==> src/rtl/jtag_master_pkg.sv <==
// Shared types and sequence constants for the JTAG master.
package jtag_master_pkg;

    typedef enum logic [1:0] {
        OP_TLR = 2'd0,
        OP_IR  = 2'd1,
        OP_DR  = 2'd2,
        OP_RTI = 2'd3
    } jtag_op_e;

    typedef enum logic [2:0] {
        IDLE,
        AUTO_TLR,
        PREAMBLE,
        SHIFT,
        POSTAMBLE,
        RESP
    } jtag_state_e;

    localparam int TLR_LEN    = 6;
    localparam int IR_PRE_LEN = 4;
    localparam int DR_PRE_LEN = 3;
    localparam int POST_LEN   = 2;

    // Number of TCK cycles that walk the TAP from Run-Test/Idle into a shift state.
    function automatic logic [6:0] pre_len(jtag_op_e op);
        return (op == OP_IR) ? 7'(IR_PRE_LEN) : 7'(DR_PRE_LEN);
    endfunction

    // TMS level for TCK cycle idx of the given phase.
    function automatic logic phase_tms(jtag_state_e st, logic [6:0] idx,
                                       jtag_op_e op, logic [6:0] len);
        logic tms;
        tms = 1'b0;
        case (st)
            AUTO_TLR:  tms = (idx < 7'(TLR_LEN - 1));
            PREAMBLE:  tms = (op == OP_IR) ? (idx < 7'd2) : (idx == 7'd0);
            SHIFT:     tms = (op != OP_RTI) && (idx == len - 7'd1);
            POSTAMBLE: tms = (idx == 7'd0);
            default:   tms = 1'b0;
        endcase
        return tms;
    endfunction

endpackage

==> src/rtl/jtag_master_tck_gen.sv <==
// TCK generator: divides clk by CLK_DIV per half period while run is high.
// The rise/fall strobes mark the clk cycle whose closing edge moves TCK.
module jtag_tck_gen #(
    parameter int CLK_DIV = 2
) (
    input  logic clk,
    input  logic rst,
    input  logic run,
    output logic tck,
    output logic tck_rise,
    output logic tck_fall
);

    logic [7:0] cnt;
    logic       wrap;

    assign wrap     = run && (cnt == 8'(CLK_DIV - 1));
    assign tck_rise = wrap && !tck;
    assign tck_fall = wrap && tck;

    // Half-period counter; TCK parks low whenever no command is running.
    always_ff @(posedge clk or posedge rst) begin
        if (rst) begin
            cnt <= 8'd0;
            tck <= 1'b0;
        end else if (!run) begin
            cnt <= 8'd0;
            tck <= 1'b0;
        end else if (wrap) begin
            cnt <= 8'd0;
            tck <= ~tck;
        end else begin
            cnt <= cnt + 8'd1;
        end
    end

endmodule

==> src/rtl/jtag_master.sv <==
// JTAG master: executes TLR / IR scan / DR scan / RTI-idle commands on a TAP
// chain, one command in flight, returning captured TDO bits per command.
module jtag_master
    import jtag_master_pkg::*;
#(
    parameter int CLK_DIV = 2,
    parameter int MAX_LEN = 64
) (
    input  logic               clk,
    input  logic               rst,
    input  logic               cmd_valid,
    output logic               cmd_ready,
    input  logic [1:0]         cmd_op,
    input  logic [6:0]         cmd_len,
    input  logic [MAX_LEN-1:0] cmd_data,
    output logic               rsp_valid,
    input  logic               rsp_ready,
    output logic [MAX_LEN-1:0] rsp_data,
    output logic               rsp_err,
    output logic               jtag_tck,
    output logic               jtag_tms,
    output logic               jtag_tdi,
    output logic               jtag_trst_n,
    input  logic               jtag_tdo
);

    jtag_state_e        state, state_n;
    jtag_op_e           op_q, op_n;
    logic [6:0]         idx, idx_n;
    logic [6:0]         len_q, len_n;
    logic [MAX_LEN-1:0] data_sr, data_n;
    logic [MAX_LEN-1:0] cap_q, cap_n;
    logic [MAX_LEN-1:0] rsp_data_q, rsp_data_n;
    logic               rsp_err_q, rsp_err_n;
    logic               tap_known, tap_known_n;
    logic               tms_q, tms_n;
    logic               tdi_q, tdi_n;
    logic               trst_n_q;
    logic               run;
    logic               tck_rise, tck_fall;

    assign run         = (state == AUTO_TLR) || (state == PREAMBLE) ||
                         (state == SHIFT) || (state == POSTAMBLE);
    assign cmd_ready   = (state == IDLE) && trst_n_q;
    assign rsp_valid   = (state == RESP);
    assign rsp_data    = rsp_data_q;
    assign rsp_err     = rsp_err_q;
    assign jtag_tms    = tms_q;
    assign jtag_tdi    = tdi_q;
    assign jtag_trst_n = trst_n_q;

    jtag_tck_gen #(
        .CLK_DIV (CLK_DIV)
    ) u_tck_gen (
        .clk      (clk),
        .rst      (rst),
        .run      (run),
        .tck      (jtag_tck),
        .tck_rise (tck_rise),
        .tck_fall (tck_fall)
    );

    // State and datapath registers; reset parks the TAP pins and forgets the TAP state.
    always_ff @(posedge clk or posedge rst) begin
        if (rst) begin
            state      <= IDLE;
            op_q       <= OP_TLR;
            idx        <= 7'd0;
            len_q      <= 7'd0;
            data_sr    <= '0;
            cap_q      <= '0;
            rsp_data_q <= '0;
            rsp_err_q  <= 1'b0;
            tap_known  <= 1'b0;
            tms_q      <= 1'b1;
            tdi_q      <= 1'b0;
            trst_n_q   <= 1'b0;
        end else begin
            state      <= state_n;
            op_q       <= op_n;
            idx        <= idx_n;
            len_q      <= len_n;
            data_sr    <= data_n;
            cap_q      <= cap_n;
            rsp_data_q <= rsp_data_n;
            rsp_err_q  <= rsp_err_n;
            tap_known  <= tap_known_n;
            tms_q      <= tms_n;
            tdi_q      <= tdi_n;
            trst_n_q   <= 1'b1;
        end
    end

    // Command sequencing; phases advance on TCK falling strobes, TDO is captured on rising ones.
    always_comb begin
        state_n     = state;
        op_n        = op_q;
        idx_n       = idx;
        len_n       = len_q;
        data_n      = data_sr;
        cap_n       = cap_q;
        rsp_data_n  = rsp_data_q;
        rsp_err_n   = rsp_err_q;
        tap_known_n = tap_known;

        case (state)
            IDLE: begin
                if (cmd_valid && cmd_ready) begin
                    op_n       = jtag_op_e'(cmd_op);
                    len_n      = cmd_len;
                    data_n     = cmd_data;
                    cap_n      = '0;
                    idx_n      = 7'd0;
                    rsp_data_n = '0;
                    rsp_err_n  = 1'b0;
                    if ((op_n == OP_IR || op_n == OP_DR) &&
                        (cmd_len == 7'd0 || int'(cmd_len) > MAX_LEN)) begin
                        rsp_err_n = 1'b1;
                        state_n   = RESP;
                    end else if (op_n == OP_RTI && cmd_len == 7'd0) begin
                        state_n = RESP;
                    end else if (op_n == OP_TLR || !tap_known) begin
                        state_n = AUTO_TLR;
                    end else if (op_n == OP_RTI) begin
                        state_n = SHIFT;
                    end else begin
                        state_n = PREAMBLE;
                    end
                end
            end
            AUTO_TLR: begin
                if (tck_fall) begin
                    if (idx == 7'(TLR_LEN - 1)) begin
                        idx_n       = 7'd0;
                        tap_known_n = 1'b1;
                        if (op_q == OP_TLR) begin
                            state_n = RESP;
                        end else if (op_q == OP_RTI) begin
                            state_n = SHIFT;
                        end else begin
                            state_n = PREAMBLE;
                        end
                    end else begin
                        idx_n = idx + 7'd1;
                    end
                end
            end
            PREAMBLE: begin
                if (tck_fall) begin
                    if (idx == pre_len(op_q) - 7'd1) begin
                        idx_n   = 7'd0;
                        state_n = SHIFT;
                    end else begin
                        idx_n = idx + 7'd1;
                    end
                end
            end
            SHIFT: begin
                if (tck_rise && op_q != OP_RTI) begin
                    cap_n = {jtag_tdo, cap_q[MAX_LEN-1:1]};
                end
                if (tck_fall) begin
                    data_n = data_sr >> 1;
                    if (idx == len_q - 7'd1) begin
                        idx_n   = 7'd0;
                        state_n = (op_q == OP_RTI) ? RESP : POSTAMBLE;
                    end else begin
                        idx_n = idx + 7'd1;
                    end
                end
            end
            POSTAMBLE: begin
                if (tck_fall) begin
                    if (idx == 7'(POST_LEN - 1)) begin
                        state_n    = RESP;
                        rsp_data_n = cap_q >> (MAX_LEN - int'(len_q));
                    end else begin
                        idx_n = idx + 7'd1;
                    end
                end
            end
            RESP: begin
                if (rsp_ready) begin
                    state_n = IDLE;
                end
            end
            default: state_n = IDLE;
        endcase
    end

    // Pin levels for the upcoming TCK cycle; they only move at command start or on a falling strobe.
    always_comb begin
        tms_n = tms_q;
        tdi_n = 1'b0;
        if (state_n == AUTO_TLR || state_n == PREAMBLE ||
            state_n == SHIFT || state_n == POSTAMBLE) begin
            tms_n = phase_tms(state_n, idx_n, op_n, len_n);
            tdi_n = (state_n == SHIFT && op_n != OP_RTI) ? data_n[0] : 1'b0;
        end
    end

endmodule

==> config.mk <==
export PLATFORM = ihp-sg13g2
export DESIGN_NAME = jtag_master
export DESIGN_NICKNAME = d
export VERILOG_FILES = /design/src/rtl/jtag_master_pkg.sv /design/src/rtl/jtag_master_tck_gen.sv /design/src/rtl/jtag_master.sv
export SDC_FILE = /design/constraint.sdc
export NUM_CORES = 1
export LEC_CHECK = 0
export BUFFER_PORTS_ARGS = -buffer_cell sg13g2_buf_2
export CORE_AREA = 24 24 244 247
export CTS_CLUSTER_DIAMETER = 50
export DETAILED_ROUTE_END_ITERATION = 6
export DIE_AREA = 0 0 268 271
export PLACE_DENSITY_LB_ADDON = 0.15
export SYNTH_ARGS = -nofsm -noshare
export SYNTH_HDL_FRONTEND = slang
export SYNTH_HIERARCHICAL = 1
export SYNTH_SLANG_ARGS = --single-unit
==> constraint.sdc <==
create_clock -name clk -period 7.9 [get_ports clk]
set_input_delay 1.58 -clock clk [delete_from_list [all_inputs] [get_ports clk]]
set_output_delay 1.58 -clock clk [all_outputs]
set_load 0.03 [all_outputs]
== Word level (Yosys, flattened, before mapping) ==
Cells that the tools add are included.

* Memory bits (writable): 0
* Output and inout bits: 71
* Memories kept: 0
* Bits in registers: 225
* Memory bits (read-only): 0
* Logic and storage cells: 139
* Bits in latches: 0

* Mux-type cells: 51
* Divide/modulo/power cells: 0
* Magnitude comparators: 3
* Shifts and indexed selects: 1
* Add/sub/neg operators: 6
* Bitwise logic cells: 1
* Multiply operators: 0
* Equal/unequal tests: 29
* Reduce and logical (&&, ||, !) cells: 33

{| class="wikitable"
|+ Operators with widths
! operator !! count
|-
| two-way mux 64 bit || 6
|-
| case mux 64 bit (2 select lines) || 3
|-
| two-way mux 7 bit || 11
|-
| >> shifter 64 x 32 -> 64 bit || 1
|-
| two-way mux 3 bit || 14
|-
| case mux 7 bit (5 select lines) || 1
|-
| == test 7 bit || 3
|-
| case mux 3 bit (6 select lines) || 1
|-
| two-way mux 8 bit || 2
|-
| zero test 7 bit || 2
|-
| subtractor 7 x 1 -> 7 bit, second input constant || 2
|-
| == test 3 x 2 -> 1 bit, second input constant || 4
|-
| logical AND 1 bit || 10
|-
| != test 2 bit, second input constant || 5
|-
| == test 3 bit, second input constant || 3
|-
| logical OR 1 bit || 9
|-
| two-way mux 1 bit || 9
|-
| AND reduction 3 bit || 3
|-
| adder 8 x 1 -> 8 bit, second input constant || 1
|-
| == test 8 x 1 -> 1 bit, second input constant || 1
|-
| subtractor 7 x 7 -> 8 bit, first input constant || 1
|-
| adder 7 x 1 -> 7 bit, second input constant || 1
|-
| == test 7 x 1 -> 1 bit, second input constant || 1
|-
| == test 7 x 3 -> 1 bit, second input constant || 1
|-
| 17 further kinds || 29
|}

== Longest topological paths before layout ==
Gate-level depths: netlist (run 1).

* Depth in word-level cells: 13
* Gate-level depth with buffers: 21
* Depth with buffers taken out: 17

== By module ==
The synthesis (run 1) kept the hierarchy.

{| class="wikitable"
|+ By module, submodules not included
! module !! area each (um^2) !! cells each !! times used
|-
| jtag_master || 25841.2 || 1669 || 1
|-
| jtag_tck_gen || 811.0 || 45 || 1
|}

== Worst setup path after synthesis (run 1) ==
No wires, ideal clock.

* Path type: input to register
* From: in cmd_valid
* To: reg tms_q, in the netlist jtag_tms
* Arrival time: 2717 ps
* Stages: 11
* Required time: 7761 ps
* Slack: 5045 ps
* Cells stage by stage: and3_1 -> buf_2 -> mux2_1 -> buf_1 -> nand2b_1 -> nor2_1 -> inv_1 -> or4_1 -> mux2_1 -> a221oi_1 -> a221oi_1

* Cells in the longest elaborated chain, start to end: 7

{| class="wikitable"
|+ RTL lines
! element !! RTL line !! text
|-
| start: declaration || jtag_master.sv:11 || <nowiki>input logic cmd_valid,</nowiki>
|-
| logical AND 1 bit || jtag_master.sv:108 || <nowiki>if (cmd_valid && cmd_ready) begin</nowiki>
|-
| two-way mux 7 bit || jtag_master.sv:108 ||
|-
| two-way mux 7 bit || jtag_master.sv:106 || <nowiki>case (state)</nowiki>
|-
| via len_n[3] || jtag_master.sv:30 || <nowiki>logic [6:0] len_q, len_n;</nowiki>
|-
| subtractor 7 x 1 -> 7 bit || jtag_master_pkg.sv:38 || <nowiki>SHIFT: tms = (op != OP_RTI) && (idx == len - 7'd1);</nowiki>
|-
| == test 7 bit || jtag_master_pkg.sv:38 ||
|-
| logical AND 1 bit || jtag_master_pkg.sv:38 ||
|-
| case mux 1 bit (4 select lines) || jtag_master_pkg.sv:35 || <nowiki>case (st)</nowiki>
|-
| end signal: assignment || jtag_master.sv:88 || <nowiki>tms_q <= tms_n;</nowiki>
|-
| end: declaration || jtag_master.sv:36 || <nowiki>logic tms_q, tms_n;</nowiki>
|}

The timed path passes the listed nets, and every way through them passes these cells.
A chain may end at the register's enable or synchronous reset.

== Worst setup path after layout (run 1) ==
* From: reg state[1]
* To: reg rsp_data_q[8], in the netlist rsp_data[8]

* Cells in the longest elaborated chain, start to end: 8

{| class="wikitable"
|+ RTL lines
! element !! RTL line !! text
|-
| start: declaration || jtag_master.sv:27 || <nowiki>jtag_state_e state, state_n;</nowiki>
|-
| start signal: assignment || jtag_master.sv:79 || <nowiki>state <= state_n;</nowiki>
|-
| == test 3 x 1 -> 1 bit or == test 3 x 2 -> 1 bit (tied branches) || jtag_master.sv:42 || <nowiki>assign run = (state == AUTO_TLR) || (state == PREAMBLE) ||</nowiki>
|-
| logical OR 1 bit (2 in series) || jtag_master.sv:42 ||
|-
| logical OR 1 bit (*) || jtag_master.sv:43 || <nowiki>(state == SHIFT) || (state == POSTAMBLE);</nowiki>
|-
| via run || jtag_master.sv:39 || <nowiki>logic run;</nowiki>
|-
| logical AND 1 bit (*) || jtag_master_tck_gen.sv:17 || <nowiki>assign wrap = run && (cnt == 8'(CLK_DIV - 1));</nowiki>
|-
| logical AND 1 bit (*) || jtag_master_tck_gen.sv:19 || <nowiki>assign tck_fall = wrap && tck;</nowiki>
|-
| via tck_fall || jtag_master.sv:40 || <nowiki>logic tck_rise, tck_fall;</nowiki>
|-
| != test 2 bit (no line) (*) || - ||
|-
| AND reduction 4 bit (no line) (*) || - ||
|-
| end signal: assignment || jtag_master.sv:85 || <nowiki>rsp_data_q <= rsp_data_n;</nowiki>
|-
| end: declaration || jtag_master.sv:33 || <nowiki>logic [MAX_LEN-1:0] rsp_data_q, rsp_data_n;</nowiki>
|}

Mark *: on every way through the listed nets, which the timed path passes. The rest lies on a longest branch.

==> flow_metrics.env, run 1 <==
export IMPL_viasPerCell=6.95
export IMPL_power_leakage_nw=1350
export IMPL_fin_ws_ns=4.60
export IMPL_grt_use_total_pct=10.1
export IMPL_clk_latency_ns=0.31
export IMPL_fmax_ghz=0.303
export IMPL_ys_flop_type="dfrbpq_1"
export IMPL_fill_cells=2496
export IMPL_numPortBuffers=148
export IMPL_grt_max_degree=9
export IMPL_antenna_cells=0
export IMPL_slew_headroom_pct=80.4
export IMPL_yosysTopAreaCell="dfrbpq_1"
export IMPL_ant_nets=0
export IMPL_drv_fanout=0
export IMPL_cts_setup_buffers=0
export IMPL_setup_viol=0
export IMPL_drv_cap=0
export IMPL_cp_arrival_ns=3.47
export IMPL_final_max_slew_violation_count=0
export IMPL_synth_cells=1714
export IMPL_die_height_um=271
export IMPL_cts_sinks=225
export IMPL_regArea_sq_mm=0.0110
export IMPL_dr_first_iter_drc_count=848
export IMPL_design_area_sq_mm=0.0295
export IMPL_path_clk_slew_ns=0.02
export IMPL_start_kind="flip-flop"
export IMPL_die_w_um=268
export IMPL_firstDrtPassIters=5
export IMPL_grt_pass1_vias=13100
export IMPL_pre_cts_slack_ns=4.51
export IMPL_nWellTaps=0
export IMPL_r2r_start="state[1]"
export IMPL_rr_endpoint="rsp_data[8]"
export IMPL_netlist_area_leader_share_pct=41.4
export IMPL_syn_avg_cell_area_sq_um=15.6
export IMPL_final_cells=1890
export IMPL_synth_cell_types=39
export IMPL_min_path_cells=2
export IMPL_power_density_mw_per_mm2=166
export IMPL_yosysSeqAreaShare_pct=41.4
export IMPL_crit_type="reg -> reg"
export IMPL_vdd_drop_max_uv=4460
export IMPL_holdPathEnd="rsp_data[48]"
export IMPL_synth_nets=1792
export IMPL_nets=1948
export IMPL_period_share_pct=41.7
export IMPL_layout_min_cycle_time_ns=3.30
export IMPL_cts_buffers=42
export IMPL_holdCritStartpoint="rsp_data[48]"
export IMPL_synth_area_leaders="dfrbpq_1 (41%), a22oi_1 (9.2%), nand2_1 (7.1%), mux4_1 (6.7%), mux2_1 (5.7%)"
export IMPL_cts_root_buffer="buf_8"
export IMPL_grt_pass1_wl_um=89200
export IMPL_netlist_area_sq_mm=0.0267
export IMPL_finish_utilization_pct=61.3
export IMPL_required_ns=8.08
export IMPL_endpoint_kind="flip-flop"
export IMPL_dp_cells=1826
export IMPL_yosys_warnings=4
export IMPL_area_growth_pct=10.8
export IMPL_multi_input_area_sq_mm=0.0130
export IMPL_worstMarginPinSlew_ns=0.490
export IMPL_worstHoldPathType="reg -> reg"
export IMPL_cts_tree="done"
export IMPL_io_pins=149
export IMPL_drive_gt1_share_pct=11.5
export IMPL_dpl_cell_area_sq_mm=0.0274
export IMPL_antenna_found_initial=0
export IMPL_status="finished clean"
export IMPL_drc=0
export IMPL_r2r_slack_ns=4.60
export IMPL_wire_per_inst_um=30.6
export IMPL_dieArea_sq_mm=0.0726
export IMPL_synth_seq_cells=225
export IMPL_start_util_pct=55.3
export IMPL_clk_path_buf_depth=3
export IMPL_drt_total_wl_um=57800
export IMPL_coreArea_sq_mm=0.0482
export IMPL_rsz0062_at_grt="false"
export IMPL_row_count=58
export IMPL_grt_ovfl_total=0
export IMPL_reg2regPathDepth=17
export IMPL_path_max_fanout=8
export IMPL_clock_skew_final_ns=0.0130
export IMPL_hold_buffers=0
export IMPL_vias=13100
export IMPL_hpwlAfterDp_um=46000
export IMPL_htreeDepth=3
export IMPL_place_congestion=0.550
export IMPL_finalHoldViolCount=0
export IMPL_tns_ns=0
export IMPL_cts_resized=0
==> power by group <==
group,switching (W),internal (W)
Combinational,0.000898,0.000803
Sequential,0.000106,0.00186
Clock,0.000382,0.000849
==> worst max-delay path by stage <==
stage / startpoint / end / slack, ns
floorplan: rst / cap_q[0] / 2.45
global placement: cmd_valid / rsp_data[8] / 4.59
detailed placement: cmd_valid / rsp_data[40] / 4.51
CTS: state[2] / rsp_data[8] / 4.69
global route: state[2] / rsp_data[40] / 4.35
finish: state[1] / rsp_data[8] / 4.60
==> synth_stat cells, drive strengths merged, types with 12 or more instances <==
cell,instances
a22oi,227
a21o,28
a221oi,29
xnor2,18
nand3,31
nand2b,32
mux2,84
nor2,93
o21ai,104
and2,30
dfrbpq,225
a21oi,74
nand2,260
or2,12
buf,239
mux4,47
nor3,21
inv,96
==> layer usage <==
layer	vias up	track usage, %	share of wire [%]	wire length (um)
Metal5	-	0	0.036	21
Metal2	6203	23.7	49	28300
Metal1	6574	-	-	-
Metal4	7	0.0775	3.2	1870
Metal3	354	17.4	48	27700
==> metrics by stage <==
step / total power (W) / hold WS [ns]
floorplan: 0.00340 / 0.266
global placement: 0.00362 / 0.273
detailed placement: 0.00365 / 0.278
CTS: 0.00489 / 0.285
global route: 0.00510 / 0.297
finish: 0.00490 / 0.282
==> flip-flops by register name, summed over array words and instances (netlist names) <==
register       flops
u_tck_gen/tck      1
tap_known          1
op_q               2
rsp_err            1
len_q              7
jtag_trst_n        1
data_sr           64
jtag_tms           1
state              3
rsp_data          64
cap_q             64
jtag_tdi           1
idx                7
u_tck_gen/cnt      8
==> area by class of cell <==
class	instances	share of cell area [%]
Tie cell	1	0.0246
Sequential cell	225	37.3
Timing Repair Buffer	351	9.54
Clock inverter	13	0.277
Clock buffer	51	7.10
Inverter	96	1.78
Multi-Input combinational cell	1153	44.0
==> cell usage in the layout, fill, tap and decap left out, drive strengths merged, types with 6 or more instances in the layout <==
| cell type | netlist | routed |
|---|---|---|
| buf | 239 | 402 |
| nand2 | 260 | 260 |
| a22oi | 227 | 227 |
| dfrbpq | 225 | 225 |
| inv | 96 | 109 |
| o21ai | 104 | 104 |
| nor2 | 93 | 93 |
| mux2 | 84 | 84 |
| a21oi | 74 | 74 |
| mux4 | 47 | 47 |
| nand2b | 32 | 32 |
| nand3 | 31 | 31 |
| and2 | 30 | 30 |
| a221oi | 29 | 29 |
| a21o | 28 | 28 |
| nor3 | 21 | 21 |
| xnor2 | 18 | 18 |
| or2 | 12 | 12 |
| nor4 | 11 | 11 |
| nor2b | 9 | 9 |
| or4 | 9 | 9 |
| nand4 | 8 | 8 |
| and3 | 6 | 6 |
| or3 | 6 | 6 |
==> cell families (layout without fill, tap and decap cells) <==
logic type / Yosys count / after routing / share of synthesized area (%)
AOI/OAI and AO/OA: 462 / 462 / 18.3
other: 1 / 1 / 0.0272
buffers and inverters: 335 / 511 / 9.95
xor gates and xnor gates: 23 / 23 / 1.25
DFF: 225 / 225 / 41.4
muxes: 131 / 131 / 12.4
and+or+nand+nor: 537 / 537 / 16.7
==> worst max-delay path: stages, from the launching register on <==
cell      delay (ns)
dfrbpq_1        0.21
nor2b_1         0.26
nor2_1          0.14
inv_1           0.17
nand2b_1        0.14
or4_1           0.26
nor2_1          0.20
inv_1           0.15
nor4_1          0.28
a21oi_1         0.28
buf_1           0.20
buf_1           0.12
buf_1           0.15
buf_1           0.14
buf_1           0.13
buf_1           0.15
a22oi_1         0.12
nand2_1         0.07
Power figures use the tool's default switching activity.
==> run 2: changes to the inputs <==
==> constraint.sdc (replaced) <==
create_clock -name clk -period 3.1 [get_ports clk]
set_input_delay 0.62 -clock clk [delete_from_list [all_inputs] [get_ports clk]]
set_output_delay 0.62 -clock clk [all_outputs]
set_load 0.03 [all_outputs]
==> run 2 against run 1 <==
Critical path depth is 1 higher; global-route usage hardly changed; final cell count up 0.16%; worst setup slack got worse by 4.3 ns; clock power up 120%; core utilization decreased by 0.38 points; via count decreased by 0.59%; non-clock buffer count up 15; critical path type unchanged; critical endpoint is now jtag_tms; highest routed layer unchanged.
==> flow_metrics.env, run 2 (synthesis results as in run 1) <==
export IMPL_status="finished clean"
export IMPL_rr_endpoint="jtag_tms"
export IMPL_power_internal_w=0.00866
export IMPL_power_density_mw_per_mm2=413
export IMPL_cts_tree="done"
export IMPL_crit_type="reg -> reg"
export IMPL_cp_startpoint="state[2]"
export IMPL_place_congestion=0.561
export IMPL_dieArea_sq_mm=0.0726
export IMPL_numPortBuffers=148
export IMPL_seqPwrFrac_pct=41.2
export IMPL_vdd_drop_max_uv=16800
export IMPL_holdCritStartpoint="rsp_err"
export IMPL_ant_nets=0
export IMPL_antenna_cells=0
export IMPL_grt_pass1_wl_um=88700
export IMPL_htreeDepth=3
export IMPL_dr_first_iter_drc_count=775
export IMPL_grtUsagemetal4_pct=0.155
export IMPL_p_total_w=0.0121
export IMPL_worstMarginPinSlew_ns=0.505
export IMPL_final_cell_mix="nand2_1 (260), a22oi_1 (227), dfrbpq_1 (225), buf_1 (204), buf_2 (160)"
export IMPL_cts_setup_buffers=0
export IMPL_path_max_fanout=7
export IMPL_required_ns=3.26
export IMPL_grt_pass1_vias=13200
export IMPL_vias=13100
export IMPL_hpwlAfterDp_um=46500
export IMPL_cts_resized=0
export IMPL_drive_gt1_share_pct=12.0
export IMPL_grt_ovfl_total=0
export IMPL_holdPathEnd="rsp_err"
export IMPL_cts_sinks=225
export IMPL_start_kind="flip-flop"
export IMPL_tns_ns=0
export IMPL_nets=1961
export IMPL_finalHoldViolCount=0
export IMPL_clkPwrFrac_pct=22.2
export IMPL_coreArea_sq_mm=0.0482
export IMPL_r2r_start="state[2]"
export IMPL_row_count=58
export IMPL_top_usage_layer="Metal2"
export IMPL_reg2regPathDepth=18
export IMPL_finish_utilization_pct=60.9
export IMPL_drv_fanout=0
export IMPL_antenna_found_initial=0
export IMPL_period_share_pct=91.0
export IMPL_area_growth_pct=10.1
export IMPL_clk_latency_ns=0.29
export IMPL_cts_root_buffer="buf_8"
export IMPL_clk_path_buf_depth=3
export IMPL_min_path_cells=2
export IMPL_combPwrFrac_pct=36.6
export IMPL_clock_skew_final_ns=0.0103
export IMPL_nWellTaps=0
export IMPL_wire_per_inst_um=30.5
export IMPL_cp_arrival_ns=2.99
export IMPL_final_max_slew_violation_count=0
export IMPL_rsz0062_at_grt="false"
export IMPL_use_metal3_pct=17.4
export IMPL_io_pins=149
export IMPL_slew_headroom_pct=79.8
export IMPL_r2r_slack_ns=0.28
export IMPL_endpoint_kind="flip-flop"
export IMPL_die_height_um=271
export IMPL_grt_use_metal2_pct=23.5
export IMPL_setup_viol=0
export IMPL_mostFrequentLayoutCell="nand2_1"
export IMPL_drv_cap=0
export IMPL_power_leakage_nw=1350
export IMPL_path_clk_slew_ns=0.02
export IMPL_layout_min_cycle_time_ns=2.82
export IMPL_cts_buffers=40
export IMPL_swShare_pct=28.6
export IMPL_drc=0
export IMPL_die_w_um=268
export IMPL_viasPerCell=6.90
export IMPL_worstHoldPathType="reg -> reg"
export IMPL_grt_use_total_pct=10.1
export IMPL_grt_max_degree=9
export IMPL_fmax_ghz=0.354
export IMPL_power_switching_w=0.00347
export IMPL_start_util_pct=55.3
export IMPL_drt_total_wl_um=57800
export IMPL_hold_buffers=0
export IMPL_firstDrtPassIters=4
==> run 2: worst max-delay path by stage <==
stage / slack (ns) / depth (start not counted) / endpoint
after detailed placement: 0.21 / 15 / rsp_data[60]
after CTS: 0.19 / 15 / rsp_data[60]
final: 0.28 / 18 / jtag_tms
after global placement: 0.35 / 18 / jtag_tms
after global routing: 0.004 / 18 / jtag_tms
after floorplan: 0.42 / 1 / cap_q[0]
==> run 2: final cells by class <==
cell class	count	area, sq um
fill	2507	18900
timing repair buffer	366	2970
sequential	225	11000
inverter	96	526
multi-input combinational	1153	13000
clock inverter	8	49.0
tie	1	7.26
clock buffer	44	1760
==> run 2: worst max-delay path: stages, from the launching register on <==
cell and delay (ns):
dfrbpq_1 0.24, xnor2_1 0.13, nor2_2 0.11, nor2_1 0.10
inv_1 0.14, nand2b_1 0.13, or4_1 0.27, nor2_2 0.15
buf_1 0.16, and4_1 0.18, nand4_1 0.16, nand3_1 0.08
o21ai_1 0.05, a21o_1 0.12, nor3_2 0.12, xnor2_1 0.14
mux2_1 0.19, a221oi_1 0.14, a221oi_1 0.09
==> run 2: power groups by stage <==
| stage | Sequential, W | Clock (W) | Combinational [W] |
|---|---|---|---|
| after global routing | 0.00505 | 0.00282 | 0.00473 |
| after CTS | 0.00500 | 0.00271 | 0.00436 |
| final | 0.00500 | 0.00269 | 0.00444 |
| after floorplan | 0.00498 | 0 | 0.00366 |
| after global placement | 0.00502 | 0 | 0.00431 |
| after detailed placement | 0.00503 | 0 | 0.00435 |
==> run 2: per-layer routing <==
metal	share of wire, %	wire, um
Metal5	0.0069	4
Metal4	3.1	1780
Metal3	48	27900
Metal2	49	28100
==> run 2: metrics by stage <==
step / cells / cell area, sq um / hold WS [ns] / worst slack, ns
CTS: 1893 / 29300 / 0.283 / 0.185
global route: 1893 / 29300 / 0.297 / 0.00419
detailed placement: 1841 / 27500 / 0.275 / 0.206
floorplan: 1714 / 26700 / 0.266 / 0.417
global placement: 1841 / 27500 / 0.274 / 0.352
finish: 1893 / 29300 / 0.281 / 0.278
==> run 3: changes to the inputs <==
--- a/config.mk
+++ b/config.mk
@@ -6,11 +6,12 @@
 export NUM_CORES = 1
 export LEC_CHECK = 0
 export BUFFER_PORTS_ARGS = -buffer_cell sg13g2_buf_2
-export CORE_AREA = 24 24 244 247
+export CORE_AREA = 24 24 301 304
 export CTS_CLUSTER_DIAMETER = 50
 export DETAILED_ROUTE_END_ITERATION = 6
-export DIE_AREA = 0 0 268 271
+export DIE_AREA = 0 0 325 328
 export PLACE_DENSITY_LB_ADDON = 0.15
+export RECOVER_POWER = 100
 export SYNTH_ARGS = -nofsm -noshare
 export SYNTH_HDL_FRONTEND = slang
 export SYNTH_HIERARCHICAL = 1
==> run 3 against run 2 <==
First-iteration DRC count is 9.4% lower; final cell count rose by 2.9%; via count grew 0.48%; final area rose by 3.9%; combinational power is 1% higher; fmax rose by 0.51%; total power grew 12%; critical path depth fell by 3; worst setup slack improved by 0.014 ns; largest cell class unchanged.
==> flow_metrics.env, run 3 (synthesis results as in run 1) <==
export IMPL_worstMarginPinSlew_ns=0.543
export IMPL_drive_gt1_share_pct=8.98
export IMPL_required_ns=3.30
export IMPL_row_count=73
export IMPL_die_height_um=328
export IMPL_power_switching_w=0.00378
export IMPL_hpwlAfterDp_um=52100
export IMPL_clk_path_buf_depth=3
export IMPL_holdWs_ns=0.277
export IMPL_mostFrequentLayoutCell="buf_1"
export IMPL_antenna_found_initial=0
export IMPL_dieArea_sq_mm=0.107
export IMPL_path_max_fanout=8
export IMPL_vdd_drop_max_uv=9190
export IMPL_slew_headroom_pct=78.4
export IMPL_p_total_w=0.0136
export IMPL_final_max_slew_violation_count=0
export IMPL_power_internal_w=0.00982
export IMPL_wire_per_inst_um=33.1
export IMPL_area_growth_pct=14.3
export IMPL_grt_use_total_pct=7.74
export IMPL_status="finished clean"
export IMPL_cp_arrival_ns=3.01
export IMPL_layout_min_cycle_time_ns=2.81
export IMPL_grt_ovfl_total=0
export IMPL_seqPwrFrac_pct=36.7
export IMPL_clk_latency_ns=0.33
export IMPL_cts_root_buffer="buf_8"
export IMPL_fmax_ghz=0.356
export IMPL_rsz0062_at_grt="false"
export IMPL_swShare_pct=27.8
export IMPL_coreArea_sq_mm=0.0764
export IMPL_viasPerCell=6.74
export IMPL_start_util_pct=34.9
export IMPL_drt_total_wl_um=64500
export IMPL_ant_nets=0
export IMPL_clkPwrFrac_pct=30.3
export IMPL_finalHoldViolCount=0
export IMPL_io_pins=149
export IMPL_grt_pass1_vias=13600
export IMPL_start_kind="flip-flop"
export IMPL_design_area_sq_mm=0.0305
export IMPL_dpl_cell_area_sq_mm=0.0277
export IMPL_tns_ns=0
export IMPL_period_share_pct=90.6
export IMPL_clock_skew_final_ns=0.00975
export IMPL_nWellTaps=0
export IMPL_path_clk_slew_ns=0.03
export IMPL_place_congestion=0.537
export IMPL_hold_buffers=0
export IMPL_endpoint_kind="flip-flop"
export IMPL_nets=1990
export IMPL_crit_type="reg -> reg"
export IMPL_dr_first_iter_drc_count=702
export IMPL_grt_pass1_wl_um=97500
export IMPL_final_cell_mix="buf_1 (300), nand2_1 (260), a22oi_1 (227), dfrbpq_1 (225), o21ai_1 (104)"
export IMPL_combPwrFrac_pct=33.0
export IMPL_htreeDepth=3
export IMPL_firstDrtPassIters=5
export IMPL_drc=0
export IMPL_power_leakage_nw=3030
export IMPL_vias=13100
export IMPL_power_density_mw_per_mm2=446
export IMPL_antenna_cells=0
export IMPL_numPortBuffers=148
export IMPL_cts_tree="done"
export IMPL_drv_cap=0
export IMPL_drv_fanout=0
export IMPL_cts_sinks=225
export IMPL_worstHoldPathType="reg -> reg"
export IMPL_cts_buffers=51
export IMPL_setup_viol=0
export IMPL_grt_max_degree=9
export IMPL_die_w_um=325
-- run 3: changes by cell type in the layout (fill, tap and decap cells not counted), moves of 2 or more --
cell and change:
nor4_2 -3, a21oi_2 -3, buf_16 +22, buf_2 -79, inv_4 +8, buf_8 +5, nor4_1 +3, a21oi_1 +3
buf_1 +96, nor2_2 -2, nor2_1 +2, inv_1 +4
-- run 3: what timing repair did --
| item | in CTS | in global routing |
|---|---|---|
| setup buffers | 0 | 0 |
| endpoints found under the setup margin | 0 | 6 |
| gates resized for setup | 0 | 2 |
-- run 3: area by class of cell --
cell class	instances	area, sq um
timing repair buffer	384	2970
clock buffer	70	2850
sequential	225	11000
clock inverter	19	152
multi-input combinational	1153	13000
tie	1	7.26
fill	4878	45900
inverter	96	524
-- run 3: worst paths after layout --
path / depth (start not counted) / slack (ns) / start / to
max: 15 / 0.29 / state[2] / rsp_data[60]
min: 2 / 0.28 / rsp_data[61] / rsp_data[61]
max reg2reg: 15 / 0.29 / state[2] / rsp_data[60]
min reg2reg: 2 / 0.28 / rsp_data[61] / rsp_data[61]
max in group asynchronous: 6 / 1.38 / rst / data_sr[56]
min in group asynchronous: 2 / 0.52 / rst / u_tck_gen/cnt[0]
-- run 3: metrics by stage --
stage,instances,setup WS (ns),utilization [%]
floorplan,1714,0.417,-
global placement,1859,0.337,36.2
detailed placement,1859,0.179,36.2
CTS,1948,0.158,40.1
global route,1948,0.0268,39.9
finish,1948,0.292,39.9
-- run 3: routing by layer --
metal   GRT usage [%]  wire length, um
Metal4         0.0756             1430
Metal2           17.6            31600
Metal5         0.0318               92
Metal3           13.6            31400
-- run 3: worst max-delay path, stage by stage (launching register included) --
cell	delay, ns
dfrbpq_1	0.27
xnor2_1	0.11
nor2_2	0.12
nor2_1	0.11
inv_1	0.07
nand2b_1	0.10
or4_1	0.26
nor2_2	0.15
inv_1	0.13
nor4_1	0.22
a21oi_1	0.23
buf_1	0.20
nand2b_1	0.18
nor2_1	0.27
nand2_1	0.16
o21ai_1	0.10
-- run 3: power groups by stage --
stage / Sequential [W] / Clock (W) / Combinational, W
floorplan: 0.00498 / 0 / 0.00366
global placement: 0.00503 / 0 / 0.00448
detailed placement: 0.00503 / 0 / 0.00450
CTS: 0.00500 / 0.00415 / 0.00451
global route: 0.00506 / 0.00428 / 0.00485
finish: 0.00500 / 0.00412 / 0.00449
